`src/rtl/analog_sensor_pkg.sv`:
```
// analog_sensor_pkg: sensor mode codes, sticky error codes and the reader
// state type shared by analog_sensor_reader and its FIFO.
package analog_sensor_pkg;

    // Mode codes driven to the sensor
    localparam logic [1:0] MODE_STOP = 2'b00;
    localparam logic [1:0] MODE_FAST = 2'b01;
    localparam logic [1:0] MODE_SLOW = 2'b10;

    // One-hot error codes; each bit is one sticky flag
    localparam logic [1:0] ERR_NONE     = 2'b00;
    localparam logic [1:0] ERR_TIMEOUT  = 2'b01;
    localparam logic [1:0] ERR_OVERFLOW = 2'b10;

    // Significant bits of a sensor reading
    localparam int unsigned SAMPLE_W = 12;

    typedef enum logic [2:0] {
        ST_IDLE,
        ST_ARM,
        ST_WAIT_READY,
        ST_ACK,
        ST_GAP
    } reader_state_e;

    // Only the fast code selects fast mode; every other request polls slow
    function automatic logic [1:0] decode_mode(input logic [1:0] req);
        return (req == MODE_FAST) ? MODE_FAST : MODE_SLOW;
    endfunction

endpackage

```
`src/rtl/reader_fifo.sv`:
```
// reader_fifo: sample FIFO, DEPTH a power of two. A push into a full FIFO is
// dropped unless a pop happens on the same edge. When empty, data_o keeps
// the last head value that was popped (zero after reset).
module reader_fifo #(
    parameter int unsigned DEPTH = 4,
    parameter int unsigned WIDTH = 12
) (
    input  logic                     clk_i,
    input  logic                     rst_ni,
    input  logic                     push_i,
    input  logic [WIDTH-1:0]         data_i,
    input  logic                     pop_i,
    output logic [WIDTH-1:0]         data_o,
    output logic                     full_o,
    output logic                     empty_o,
    output logic [$clog2(DEPTH):0]   count_o
);

    localparam int unsigned AW = $clog2(DEPTH);
    localparam int unsigned CW = AW + 1;

    logic [WIDTH-1:0] mem_q [DEPTH];
    logic [AW-1:0]    wr_ptr_q, rd_ptr_q;
    logic [CW-1:0]    count_q;
    logic [WIDTH-1:0] last_q;
    logic             do_push, do_pop;

    assign empty_o = (count_q == '0);
    assign full_o  = (count_q == CW'(DEPTH));
    assign count_o = count_q;
    assign do_pop  = pop_i && !empty_o;
    assign do_push = push_i && (!full_o || do_pop);
    assign data_o  = empty_o ? last_q : mem_q[rd_ptr_q];

    // Storage array: written on accepted pushes only
    always_ff @(posedge clk_i) begin
        if (do_push) begin
            mem_q[wr_ptr_q] <= data_i;
        end
    end

    // Pointers, occupancy and the held head value
    always_ff @(posedge clk_i or negedge rst_ni) begin
        if (!rst_ni) begin
            wr_ptr_q <= '0;
            rd_ptr_q <= '0;
            count_q  <= '0;
            last_q   <= '0;
        end else begin
            if (do_push) begin
                wr_ptr_q <= wr_ptr_q + 1'b1;
            end
            if (do_pop) begin
                rd_ptr_q <= rd_ptr_q + 1'b1;
                last_q   <= mem_q[rd_ptr_q];
            end
            if (do_push && !do_pop) begin
                count_q <= count_q + 1'b1;
            end else if (!do_push && do_pop) begin
                count_q <= count_q - 1'b1;
            end
        end
    end

endmodule

```
`src/rtl/analog_sensor_reader.sv`:
```
// analog_sensor_reader: polls an analog sensor (single-shot or continuous),
// buffers 12-bit readings in a FIFO for the host and keeps sticky timeout and
// overflow flags. Optional READER_MINMAX_EN adds MinReading/MaxReading.
module analog_sensor_reader
    import analog_sensor_pkg::*;
#(
    parameter int unsigned TIMEOUT_CYCLES = 64,
    parameter int unsigned FIFO_DEPTH     = 4
) (
    input  logic                          Clk,
    input  logic                          Reset_n,
    input  logic                          Start,
    input  logic                          Continuous,
    input  logic [1:0]                    PollMode,
    input  logic [15:0]                   PollInterval,
    input  logic                          Abort,
    input  logic [15:0]                   AnalogReading,
    input  logic                          AnalogValReady,
    output logic [1:0]                    Mode,
    output logic                          Enable,
    output logic                          CPUReadComplete,
    input  logic                          HostPop,
    input  logic                          HostClear,
    output logic [SAMPLE_W-1:0]           HostData,
    output logic                          HostValid,
    output logic [$clog2(FIFO_DEPTH):0]   FifoCount,
    output logic                          Overflow,
    output logic                          Timeout,
    output logic                          Busy
`ifdef READER_MINMAX_EN
    ,
    output logic [SAMPLE_W-1:0]           MinReading,
    output logic [SAMPLE_W-1:0]           MaxReading
`endif
);

    localparam int unsigned   TW       = $clog2(TIMEOUT_CYCLES + 1);
    localparam logic [TW-1:0] TMO_LAST = TW'(TIMEOUT_CYCLES - 1);

    reader_state_e       state_q;
    logic [1:0]          mode_q;
    logic                enable_q, ack_q, busy_q, cont_q;
    logic [15:0]         intv_q, gap_cnt_q;
    logic [TW-1:0]       tmo_cnt_q;
    logic [1:0]          err_q, err_evt;
    logic                push, tmo_hit, ovf_evt, fifo_full, fifo_empty;
    logic [SAMPLE_W-1:0] sample;
    logic                unused_reading_hi;

    assign sample            = AnalogReading[SAMPLE_W-1:0];
    assign unused_reading_hi = ^AnalogReading[15:SAMPLE_W];

    // Abort outranks both a ready sample and an expiring timeout
    assign push    = (state_q == ST_WAIT_READY) && AnalogValReady && !Abort;
    assign tmo_hit = (state_q == ST_WAIT_READY) && !AnalogValReady && !Abort
                     && (tmo_cnt_q == TMO_LAST);
    assign ovf_evt = push && fifo_full && !HostPop;
    assign err_evt = (tmo_hit ? ERR_TIMEOUT : ERR_NONE)
                   | (ovf_evt ? ERR_OVERFLOW : ERR_NONE);

    assign Mode            = mode_q;
    assign Enable          = enable_q;
    assign CPUReadComplete = ack_q;
    assign Busy            = busy_q;
    assign Timeout         = |(err_q & ERR_TIMEOUT);
    assign Overflow        = |(err_q & ERR_OVERFLOW);
    assign HostValid       = !fifo_empty;

    reader_fifo #(
        .DEPTH (FIFO_DEPTH),
        .WIDTH (SAMPLE_W)
    ) u_fifo (
        .clk_i   (Clk),
        .rst_ni  (Reset_n),
        .push_i  (push),
        .data_i  (sample),
        .pop_i   (HostPop),
        .data_o  (HostData),
        .full_o  (fifo_full),
        .empty_o (fifo_empty),
        .count_o (FifoCount)
    );

    // Poll sequencer with registered sensor-side outputs.
    // The ACK cycle counts as the first gap cycle, so consecutive samples
    // are PollInterval+1 cycles apart (minimum 2).
    always_ff @(posedge Clk or negedge Reset_n) begin
        if (!Reset_n) begin
            state_q   <= ST_IDLE;
            mode_q    <= MODE_STOP;
            enable_q  <= 1'b0;
            ack_q     <= 1'b0;
            busy_q    <= 1'b0;
            cont_q    <= 1'b0;
            intv_q    <= '0;
            gap_cnt_q <= '0;
            tmo_cnt_q <= '0;
        end else begin
            ack_q <= 1'b0;
            if (Abort) begin
                state_q   <= ST_IDLE;
                mode_q    <= MODE_STOP;
                enable_q  <= 1'b0;
                busy_q    <= 1'b0;
                gap_cnt_q <= '0;
                tmo_cnt_q <= '0;
            end else begin
                case (state_q)
                    ST_IDLE: begin
                        if (Start) begin
                            state_q  <= ST_ARM;
                            mode_q   <= decode_mode(PollMode);
                            enable_q <= 1'b1;
                            busy_q   <= 1'b1;
                            cont_q   <= Continuous;
                            intv_q   <= PollInterval;
                        end
                    end
                    ST_ARM: begin
                        state_q   <= ST_WAIT_READY;
                        tmo_cnt_q <= '0;
                    end
                    ST_WAIT_READY: begin
                        if (AnalogValReady) begin
                            state_q   <= ST_ACK;
                            ack_q     <= 1'b1;
                            tmo_cnt_q <= '0;
                        end else if (tmo_hit) begin
                            state_q   <= ST_IDLE;
                            mode_q    <= MODE_STOP;
                            enable_q  <= 1'b0;
                            busy_q    <= 1'b0;
                            tmo_cnt_q <= '0;
                        end else begin
                            tmo_cnt_q <= tmo_cnt_q + 1'b1;
                        end
                    end
                    ST_ACK: begin
                        if (!cont_q) begin
                            state_q  <= ST_IDLE;
                            mode_q   <= MODE_STOP;
                            enable_q <= 1'b0;
                            busy_q   <= 1'b0;
                        end else if (intv_q < 16'd2) begin
                            state_q <= ST_WAIT_READY;
                        end else begin
                            state_q   <= ST_GAP;
                            gap_cnt_q <= 16'd1;
                        end
                    end
                    ST_GAP: begin
                        if (gap_cnt_q == intv_q - 16'd1) begin
                            state_q   <= ST_WAIT_READY;
                            gap_cnt_q <= '0;
                        end else begin
                            gap_cnt_q <= gap_cnt_q + 16'd1;
                        end
                    end
                    default: begin
                        state_q  <= ST_IDLE;
                        mode_q   <= MODE_STOP;
                        enable_q <= 1'b0;
                        busy_q   <= 1'b0;
                    end
                endcase
            end
        end
    end

    // Sticky flags: a new error event on the clearing edge keeps its flag set
    always_ff @(posedge Clk or negedge Reset_n) begin
        if (!Reset_n) begin
            err_q <= ERR_NONE;
        end else begin
            err_q <= (HostClear ? ERR_NONE : err_q) | err_evt;
        end
    end

`ifdef READER_MINMAX_EN
    logic [SAMPLE_W-1:0] min_q, max_q, min_base, max_base;

    assign MinReading = min_q;
    assign MaxReading = max_q;

    // Clear is applied first, so a sample on the clearing edge still counts
    always_comb begin
        min_base = HostClear ? '1 : min_q;
        max_base = HostClear ? '0 : max_q;
    end

    // Running extremes over every sample offered to the FIFO, dropped or not
    always_ff @(posedge Clk or negedge Reset_n) begin
        if (!Reset_n) begin
            min_q <= '1;
            max_q <= '0;
        end else if (push) begin
            min_q <= (sample < min_base) ? sample : min_base;
            max_q <= (sample > max_base) ? sample : max_base;
        end else begin
            min_q <= min_base;
            max_q <= max_base;
        end
    end
`endif

endmodule

```
`config.mk`:
```
export PLATFORM = ihp-sg13g2
export DESIGN_NAME = analog_sensor_reader
export DESIGN_NICKNAME = d
export VERILOG_FILES = /design/src/rtl/analog_sensor_pkg.sv /design/src/rtl/reader_fifo.sv /design/src/rtl/analog_sensor_reader.sv
export SDC_FILE = /design/constraint.sdc
export NUM_CORES = 1
export LEC_CHECK = 0
export BUFFER_PORTS_ARGS = -buffer_cell sg13g2_buf_2
export CORE_MARGIN = 22
export CORE_UTILIZATION = 30
export DETAILED_ROUTE_END_ITERATION = 12
export PLACE_DENSITY = 0.59
export SYNTH_ARGS = -nofsm -noshare
export SYNTH_HDL_FRONTEND = slang
export SYNTH_SLANG_ARGS = --single-unit
```
`constraint.sdc`:
```
create_clock -name Clk -period 2.05 [get_ports Clk]
set_input_delay 0.1025 -clock Clk [delete_from_list [all_inputs] [get_ports Clk]]
set_output_delay 0.1025 -clock Clk [all_outputs]
set_load 0.1 [all_outputs]
```
==> flow_summary.ini, run 1 <==
[timing]
setup_slack_ns = 0.1826
final-hold-violation-count = 0
finClkSkew_ns = 0.01756
setup_viol = 0
fmax_mhz = 535.5
slew-limit-headroom = 0.8486
worst_pin_slew_ns = 0.3797
min_period_ns = 1.867
totalNegativeSetupSlack_ns = 0
grt_setup_unrepaired = false
fanout_violations = 1
fin_crit_sh = 0.9109
drv_slew = 0

[global_route]
metal2_usage = 0.1237
grt_max_degree = 17
grtUsagemetal3 = 0.08336
first_global_vias = 4808
grt_first_pass_wirelength_um = 32270
antenna_found_initial = 0
busiest_layer = Metal2
grt_usage = 0.05069
grt_use_metal4 = 0
overflow = 0

[critical_path]
reg2reg_to = state_q[1]
start_kind = flop
r2r_start = intv_q[1]
crit_buf_inv = 2
cp_common_cell = buf_1
crit_chain = nor3_1, nand3_1, xnor2_1, mux2_1, a221oi_1, nand4_1, buf_1, buf_1, nand2_2, a21o_1
worstPathMaxFanout = 7
worst-endpoint-required_ns = 2.29
crit_type = reg2reg
slowest_stage = dfrbpq_1
ff2ff_setup_slack_ns = 0.18
cp.depth = 10
cp.arrival_ns = 2.11
crit_path_end_kind = flop
cp_slowest_stage_delay_ns = 0.24
cp_top_family = simple AND/OR/NAND/NOR gates
ff2ff_path_depth = 10

[final_layout]
drive_above_1_share = 0.1682
areaGrowthSynthToFinish_pct = 26.15
insertedDiodeCount = 0
final_common_cell = dfrbpq_1
final_cell_mix = dfrbpq_1 (116), mux2_1 (95), buf_2 (63), tiehi (48), buf_1 (42)
final_util = 0.3852
fin_nets = 781

[power]
vdd_drop_max_v = 0.008121
leakagePower_nw = 1490
p_per_area_mw_per_mm2 = 679.4

[synth]
ys_types = 40
yosysSeqAreaShare = 0.5142
synthCells = 541
synthFlopType = dfrbpq_1
ys_ff_latch = 116
netlist_area_sq_mm = 0.01105
yosys_warnings = 1
avgSynthCellArea_sq_um = 20.43

[hold_path]
min_delay_path_depth = 3
hold_class = in2reg
worstHoldStart = AnalogValReady
holdPathEnd = CPUReadComplete

[drt]
drt_wl_total_um = 20820
drt_pass1_iterations = 4
route.detailed.drc = 0
vias = 4425
wl_per_cell_um = 27.80
vias_per_cell = 5.908
postRouteAntennaNets = 0
drtIter0Drc = 178

[flow_run]
cap_violations = 0

[floorplan]
std_cell_rows = 50
io_pins = 65
dieArea_sq_mm = 0.05567
dieWidth_um = 235.9
core_sq_mm = 0.03620
initial_core_util = 0.3053
die-height_um = 235.9
taps = 0

[placed_design]
hpwl_um = 15020
dpl_worst_slack_ns = 0.2100
place.gp.congestion = 0.5067
portBuffers = 60

[clock_tree]
cts_buffers = 49
clock_sink_count = 116
htreeDepth = 5
clk_pin_slew_ns = 0.02
cts_setup_buffers = 0
clockBufferDepth = 3
cts-root-buf = buf_8
cts_tree = built
clk_latency_ns = 0.37

[outcome]
violations = fanout limit
outcome = complete, but fails checks
-- layer usage --
metal,wire length (um),vias up
Metal1,-,2395
Metal2,11350,1990
Metal3,9269,40
Metal4,200,0
Metal5,0,-
-- state kept, by name, summed over array words and instances, names as in the netlist, 3 cells and up --
name and cells:
tmo_cnt_q 7, state_q 3, u_fifo.count_o 3, intv_q 16
gap_cnt_q 16, u_fifo.mem_q 48, u_fifo.last_q 12
-- logic make-up after synthesis --
group | count (synthesis) | synth area share
muxes | 108 | 0.1992
AOI/OAI and AO/OA | 66 | 0.06202
xor gates and xnor gates | 20 | 0.02627
other | 1 | 0.0006567
buffers and inverters | 62 | 0.05500
and+or+nand+nor | 168 | 0.1427
DFF | 116 | 0.5142
-- how the worst max path moves through the flow --
stage / startpoint / endpoint / slack [ns]
3_5_place_dp: intv_q[1] / state_q[1] / 0.21
4_1_cts: intv_q[1] / state_q[1] / 0.19
3_3_place_gp: intv_q[1] / state_q[1] / 0.20
5_1_grt: tmo_cnt_q[0] / intv_q[7] / 0.0007
6_report: intv_q[1] / state_q[1] / 0.18
2_1_floorplan: u_fifo.count_o[0] / HostData[10] / 0.40
-- repair_timing --
item	4_1_cts	5_1_grt
hold buffers	35	0
hold endpoints to repair	72	0
gates resized for setup	0	0
-- layout make-up --
type	count	area, sq um
Clock buffer	49	1504
Clock inverter	12	65.32
Fill cell	2200	22260
Inverter	21	116.1
Multi-Input combinational cell	362	4754
Sequential cell	116	5683
Tie cell	48	348.4
Timing Repair Buffer	141	1471
-- report_power, final --
part	switching [mW]	internal, mW
combinational	1.12	0.955
sequential	0.308	3.83
clock	0.929	2.33
total	2.36	7.11
-- tightest hold or removal path, cell delays in order --
cell and delay, ns:
buf_2 0.08, nand3_1 0.08, inv_1 0.06
-- stage by stage --
stage | instances | total power, mW | hold slack, ns | cell area, sq um
3_5_place_dp | 653 | 6.215 | 0.2670 | 11800
2_1_floorplan | 588 | 5.782 | 0.1995 | 11390
6_report | 749 | 9.472 | 0.007615 | 13940
4_1_cts | 749 | 9.547 | 0.0002775 | 13940
3_3_place_gp | 653 | 6.203 | 0.2652 | 11800
5_1_grt | 749 | 9.831 | 0.01419 | 13940
-- cells in the mapped netlist (all sizes together), types with 5 or more instances --
master  number  area [sq um]
a21o         5         63.50
a21oi       21         212.3
a221oi       5         72.58
a22oi       11         119.3
and2         6         54.43
and4         7         103.4
buf         40         477.2
dfrbpq     116          5683
inv         21         116.1
mux2        96          1744
mux4        12         457.2
nand2       29         214.1
nand2b       6         54.43
nand3       22         199.6
nand3b       5         63.50
nand4       11         119.8
nor2        30         217.7
nor2b       12         108.9
nor3        20         196.0
nor4         9         119.8
o21ai       24         217.7
or2          5         45.36
xnor2       13         188.7
xor2         7         101.6
Note: power is estimated with default switching activity, not from simulation.
==> run 2, diff against run 1 <==
--- a/config.mk
+++ b/config.mk
@@ -6,10 +6,12 @@
 export NUM_CORES = 1
 export LEC_CHECK = 0
 export BUFFER_PORTS_ARGS = -buffer_cell sg13g2_buf_2
+export CELL_PAD_IN_SITES_DETAIL_PLACEMENT = 0
+export CELL_PAD_IN_SITES_GLOBAL_PLACEMENT = 1
 export CORE_MARGIN = 22
 export CORE_UTILIZATION = 30
 export DETAILED_ROUTE_END_ITERATION = 12
-export PLACE_DENSITY = 0.59
+export PLACE_DENSITY = 0.66
 export SYNTH_ARGS = -nofsm -noshare
 export SYNTH_HDL_FRONTEND = slang
 export SYNTH_SLANG_ARGS = --single-unit
==> flow_summary.ini, run 2 (same netlist as run 1, synthesis figures left out) <==
[floorplan]
dieArea_sq_mm = 0.05567
taps = 0
io_pins = 65
die-height_um = 235.9
core_sq_mm = 0.03620
std_cell_rows = 50
dieWidth_um = 235.9
initial_core_util = 0.3053

[timing]
fin_crit_sh = 0.9271
final-hold-violation-count = 0
setup_slack_ns = 0.1495
finClkSkew_ns = 0.009312
worst_pin_slew_ns = 0.5077
fmax_mhz = 526.2
slew-limit-headroom = 0.7975
grt_setup_unrepaired = false
drv_slew = 0
totalNegativeSetupSlack_ns = 0
setup_viol = 0
fanout_violations = 1
min_period_ns = 1.900

[placed_design]
hpwl_um = 15360
dpl_worst_slack_ns = 0.1629
portBuffers = 60
place.gp.congestion = 0.4999
post_dp_cell_area_sq_mm = 0.01187

[drt]
wl_per_cell_um = 27.50
route.detailed.drc = 0
vias = 4544
drtIter0Drc = 219
postRouteAntennaNets = 0
drt_wl_total_um = 20710
vias_per_cell = 6.035
drt_pass1_iterations = 4

[critical_path]
cp_slowest_stage_delay_ns = 0.26
crit_type = reg2reg
cp.arrival_ns = 2.14
start_kind = flop
slowest_stage = nor4_2
worst-endpoint-required_ns = 2.29
worstPathMaxFanout = 8
crit_path_end_kind = flop
cp_common_cell = buf_1
crit_chain = nor4_2, nand3_1, xnor2_1, mux2_1, a221oi_1, nand4_1, buf_2, buf_1, buf_1, a22oi_1, o21ai_1

[hold_path]
hold_class = in2reg

[final_layout]
final_common_cell = dfrbpq_1
insertedDiodeCount = 0
top_regs = u_fifo.mem_q x48, gap_cnt_q x16, intv_q x16
stdcell_area_sq_mm = 0.01403
regMostFlops = u_fifo.mem_q
largest_reg_flops = 48
final_util = 0.3877
fin_nets = 785
areaGrowthSynthToFinish_pct = 26.97
final_cell_mix = dfrbpq_1 (116), mux2_1 (95), buf_2 (67), tiehi (48), buf_1 (37)
drive_above_1_share = 0.1793

[power]
totalPowerFinal_mw = 9.481
leakagePower_nw = 1489
p_per_area_mw_per_mm2 = 675.6
vdd_drop_max_v = 0.009082

[outcome]
violations = fanout limit
outcome = complete, but fails checks

[global_route]
grt_first_pass_wirelength_um = 32460
grt_max_degree = 17
antenna_found_initial = 0
first_global_vias = 4867
metal2_usage = 0.1248
grtUsagemetal3 = 0.08058
overflow = 0
grt_use_metal4 = 0.0007944
grt_usage = 0.05032
busiest_layer = Metal2

[clock_tree]
clock_sink_count = 116
cts_buffers = 49
clk_latency_ns = 0.37
cts_tree = built
htreeDepth = 5
clk_pin_slew_ns = 0.02
cts-root-buf = buf_8
clockBufferDepth = 3

[flow_run]
cap_violations = 0
[run 2: final timing paths]
path	start	to	slack (ns)	depth (start not counted)
worst max-delay path	intv_q[9]	gap_cnt_q[15]	0.15	11
worst min-delay path	Abort	CPUReadComplete	0.01	4
worst max register to register	intv_q[9]	gap_cnt_q[15]	0.15	11
worst min register to register	tmo_cnt_q[6]	tmo_cnt_q[6]	0.28	1
max in group asynchronous	Reset_n	u_fifo.last_q[11]	1.08	5
min in group asynchronous	Reset_n	state_q[1]	0.36	2
[run 2: routing by layer]
metal,vias to the layer above,share of wire,wire length (um)
Metal1,2413,-,-
Metal2,2067,0.55,11370
Metal4,0,0.015,301
Metal3,64,0.44,9035
Metal5,-,0,0
[run 2: timing repair]
item	in CTS	in global routing
hold endpoints to repair	73	0
setup buffers	0	0
hold buffers	36	0
setup endpoints to repair	0	2
resized for setup	0	1
[run 2: layout make-up]
type | instances | area, sq um
clock buffer | 49 | 1504
fill | 2191 | 22160
multi-input combinational | 362 | 4761
inverter | 21 | 116.1
tie | 48 | 348.4
timing repair buffer | 145 | 1555
clock inverter | 12 | 65.32
sequential | 116 | 5683
[run 2: worst max-delay path, delay by kind of cell (launching register included)]
kind / cells / cell delay (ns)
AO/OA/AOI/OAI: 3 / 0.32
XOR/XNOR: 1 / 0.13
buffers and inverters: 3 / 0.40
flip-flops: 1 / 0.21
multiplexers: 1 / 0.12
AND/OR/NAND/NOR: 3 / 0.59
[run 2: power by group]
group          total [mW]  switching, mW  internal, mW
logic                2.10           1.13         0.965
registers            4.14          0.309          3.83
clock network        3.24          0.915          2.33
[run 2: stage by stage]
stage | std cells | hold WS [ns]
global placement | 656 | 0.2647
CTS | 753 | 0.002752
detailed placement | 656 | 0.2714
floorplan | 588 | 0.1995
finish | 753 | 0.01166
global route | 753 | 0.003805
==> run 3, diff against run 2 <==
--- a/config.mk
+++ b/config.mk
@@ -9,9 +9,9 @@
 export CELL_PAD_IN_SITES_DETAIL_PLACEMENT = 0
 export CELL_PAD_IN_SITES_GLOBAL_PLACEMENT = 1
 export CORE_MARGIN = 22
-export CORE_UTILIZATION = 30
+export CORE_UTILIZATION = 49
 export DETAILED_ROUTE_END_ITERATION = 12
-export PLACE_DENSITY = 0.66
+export PLACE_DENSITY = 0.94
 export SYNTH_ARGS = -nofsm -noshare
 export SYNTH_HDL_FRONTEND = slang
 export SYNTH_SLANG_ARGS = --single-unit
==> flow_summary.ini, run 3 (same netlist as run 1, synthesis figures left out) <==
[outcome]
outcome = complete, but fails checks
violations = fanout limit

[timing]
final-hold-violation-count = 0
slew-limit-headroom = 0.8388
fmax_mhz = 539.9
setup_viol = 0
grt_setup_unrepaired = false
drv_slew = 0
totalNegativeSetupSlack_ns = 0
worst_pin_slew_ns = 0.4042
fanout_violations = 1
fin_crit_sh = 0.9036
setup_slack_ns = 0.1977
min_period_ns = 1.852
whs_ns = 0.01699
finClkSkew_ns = 0.006810

[floorplan]
taps = 0
core_sq_mm = 0.02208
die-height_um = 194.2
initial_core_util = 0.5006
dieWidth_um = 194.2
dieArea_sq_mm = 0.03771
io_pins = 65
std_cell_rows = 39

[final_layout]
final_common_cell = dfrbpq_1
drive_above_1_share = 0.1712
top_regs = u_fifo.mem_q x48, gap_cnt_q x16, intv_q x16
fin_nets = 774
largest_reg_flops = 48
final_util = 0.6289
regMostFlops = u_fifo.mem_q
insertedDiodeCount = 0
finalNonFillerCells = 742
areaGrowthSynthToFinish_pct = 25.64
final_cell_mix = dfrbpq_1 (116), mux2_1 (95), buf_2 (62), tiehi (48), buf_1 (36)

[clock_tree]
clk_pin_slew_ns = 0.02
htreeDepth = 5
cts_tree = built
clk_latency_ns = 0.37
hold_buffers = 33
ctsResizeCount = 0
cts_buffers = 49
cts-root-buf = buf_8
cts_setup_buffers = 0
clock_sink_count = 116
clockBufferDepth = 3

[critical_path]
crit_buf_inv = 2
slowest_stage = nor3_2
cp.arrival_ns = 2.10
cp_slowest_stage_delay_ns = 0.26
cp_top_family = simple AND/OR/NAND/NOR gates
worstPathMaxFanout = 8
start_kind = flop
crit_chain = nor3_2, nand3b_1, mux2_1, a21o_1, a221oi_1, nand4_1, buf_2, buf_1, nand2_2, a21o_1
crit_type = reg2reg
worst-endpoint-required_ns = 2.30
crit_path_end_kind = flop
cp_common_cell = a21o_1

[power]
vdd_drop_max_v = 0.007747
clkPwrFrac = 0.343
p_per_area_mw_per_mm2 = 683.8
swShare = 0.2518
pwr-share-comb = 0.220
pwr-share-seq = 0.437
p_int_mw = 7.104
leakagePower_nw = 626.3
p_switching_mw = 2.391

[placed_design]
place.gp.congestion = 0.4901
dpl_worst_slack_ns = 0.2406
numPlacedInstances = 648
hpwl_um = 14420
portBuffers = 60

[global_route]
grt_max_degree = 17
antenna_found_initial = 0
grt_usage = 0.07445
grt_first_pass_wirelength_um = 31870
overflow = 0
first_global_vias = 4767

[drt]
drtIter0Drc = 224
drt_pass1_iterations = 4
postRouteAntennaNets = 0
vias = 4538
wl_per_cell_um = 27.01
drt_wl_total_um = 20050
route.detailed.drc = 0
vias_per_cell = 6.116

[flow_run]
cap_violations = 0

[hold_path]
hold_class = in2reg
run 3: per-stage QoR:
step / instance area (sq um) / total power, mW
after floorplan: 11390 / 5.782
after global placement: 11780 / 6.142
after detailed placement: 11780 / 6.206
after CTS: 13890 / 9.528
after global routing: 13890 / 9.811
final: 13890 / 9.496
run 3: power groups by stage:
stage	clock [mW]	combinational (mW)	sequential, mW
global placement	0	2.01	4.14
CTS	3.28	2.10	4.15
floorplan	0	1.68	4.10
detailed placement	0	2.04	4.16
global route	3.40	2.21	4.20
finish	3.26	2.09	4.15
run 3: worst paths after layout:
check,start,endpoint,cells after the start,slack (ns)
worst max-delay path,intv_q[2],state_q[1],10,0.20
worst min-delay path,PollMode[0],Mode[1],3,0.02
worst max register to register,intv_q[2],state_q[1],10,0.20
worst min register to register,tmo_cnt_q[6],tmo_cnt_q[6],1,0.27
max in group asynchronous,Reset_n,u_fifo.last_q[5],4,1.18
min in group asynchronous,Reset_n,intv_q[0],2,0.32
run 3: worst reg2reg max path: stages (launching register included):
cell and delay, ns:
dfrbpq_1 0.23, nor3_2 0.26, nand3b_1 0.21, mux2_1 0.17, a21o_1 0.11, a221oi_1 0.14, nand4_1 0.15, buf_2 0.14
buf_1 0.15, nand2_2 0.08, a21o_1 0.10
run 3: final cells by class:
cell class	count	area [sq um]
multi-input cells	362	4754
flip-flops and latches	116	5683
clock buffers	49	1504
tie cells	48	348.4
repair buffers	134	1415
fillers	1031	8192
inverters	21	116.1
clock inverters	12	65.32
run 3: routing by layer:
metal | wire length [um] | track usage
Metal5 | 0 | 0
Metal3 | 7930 | 0.1037
Metal2 | 11530 | 0.2027
Metal4 | 589 | 0.003501
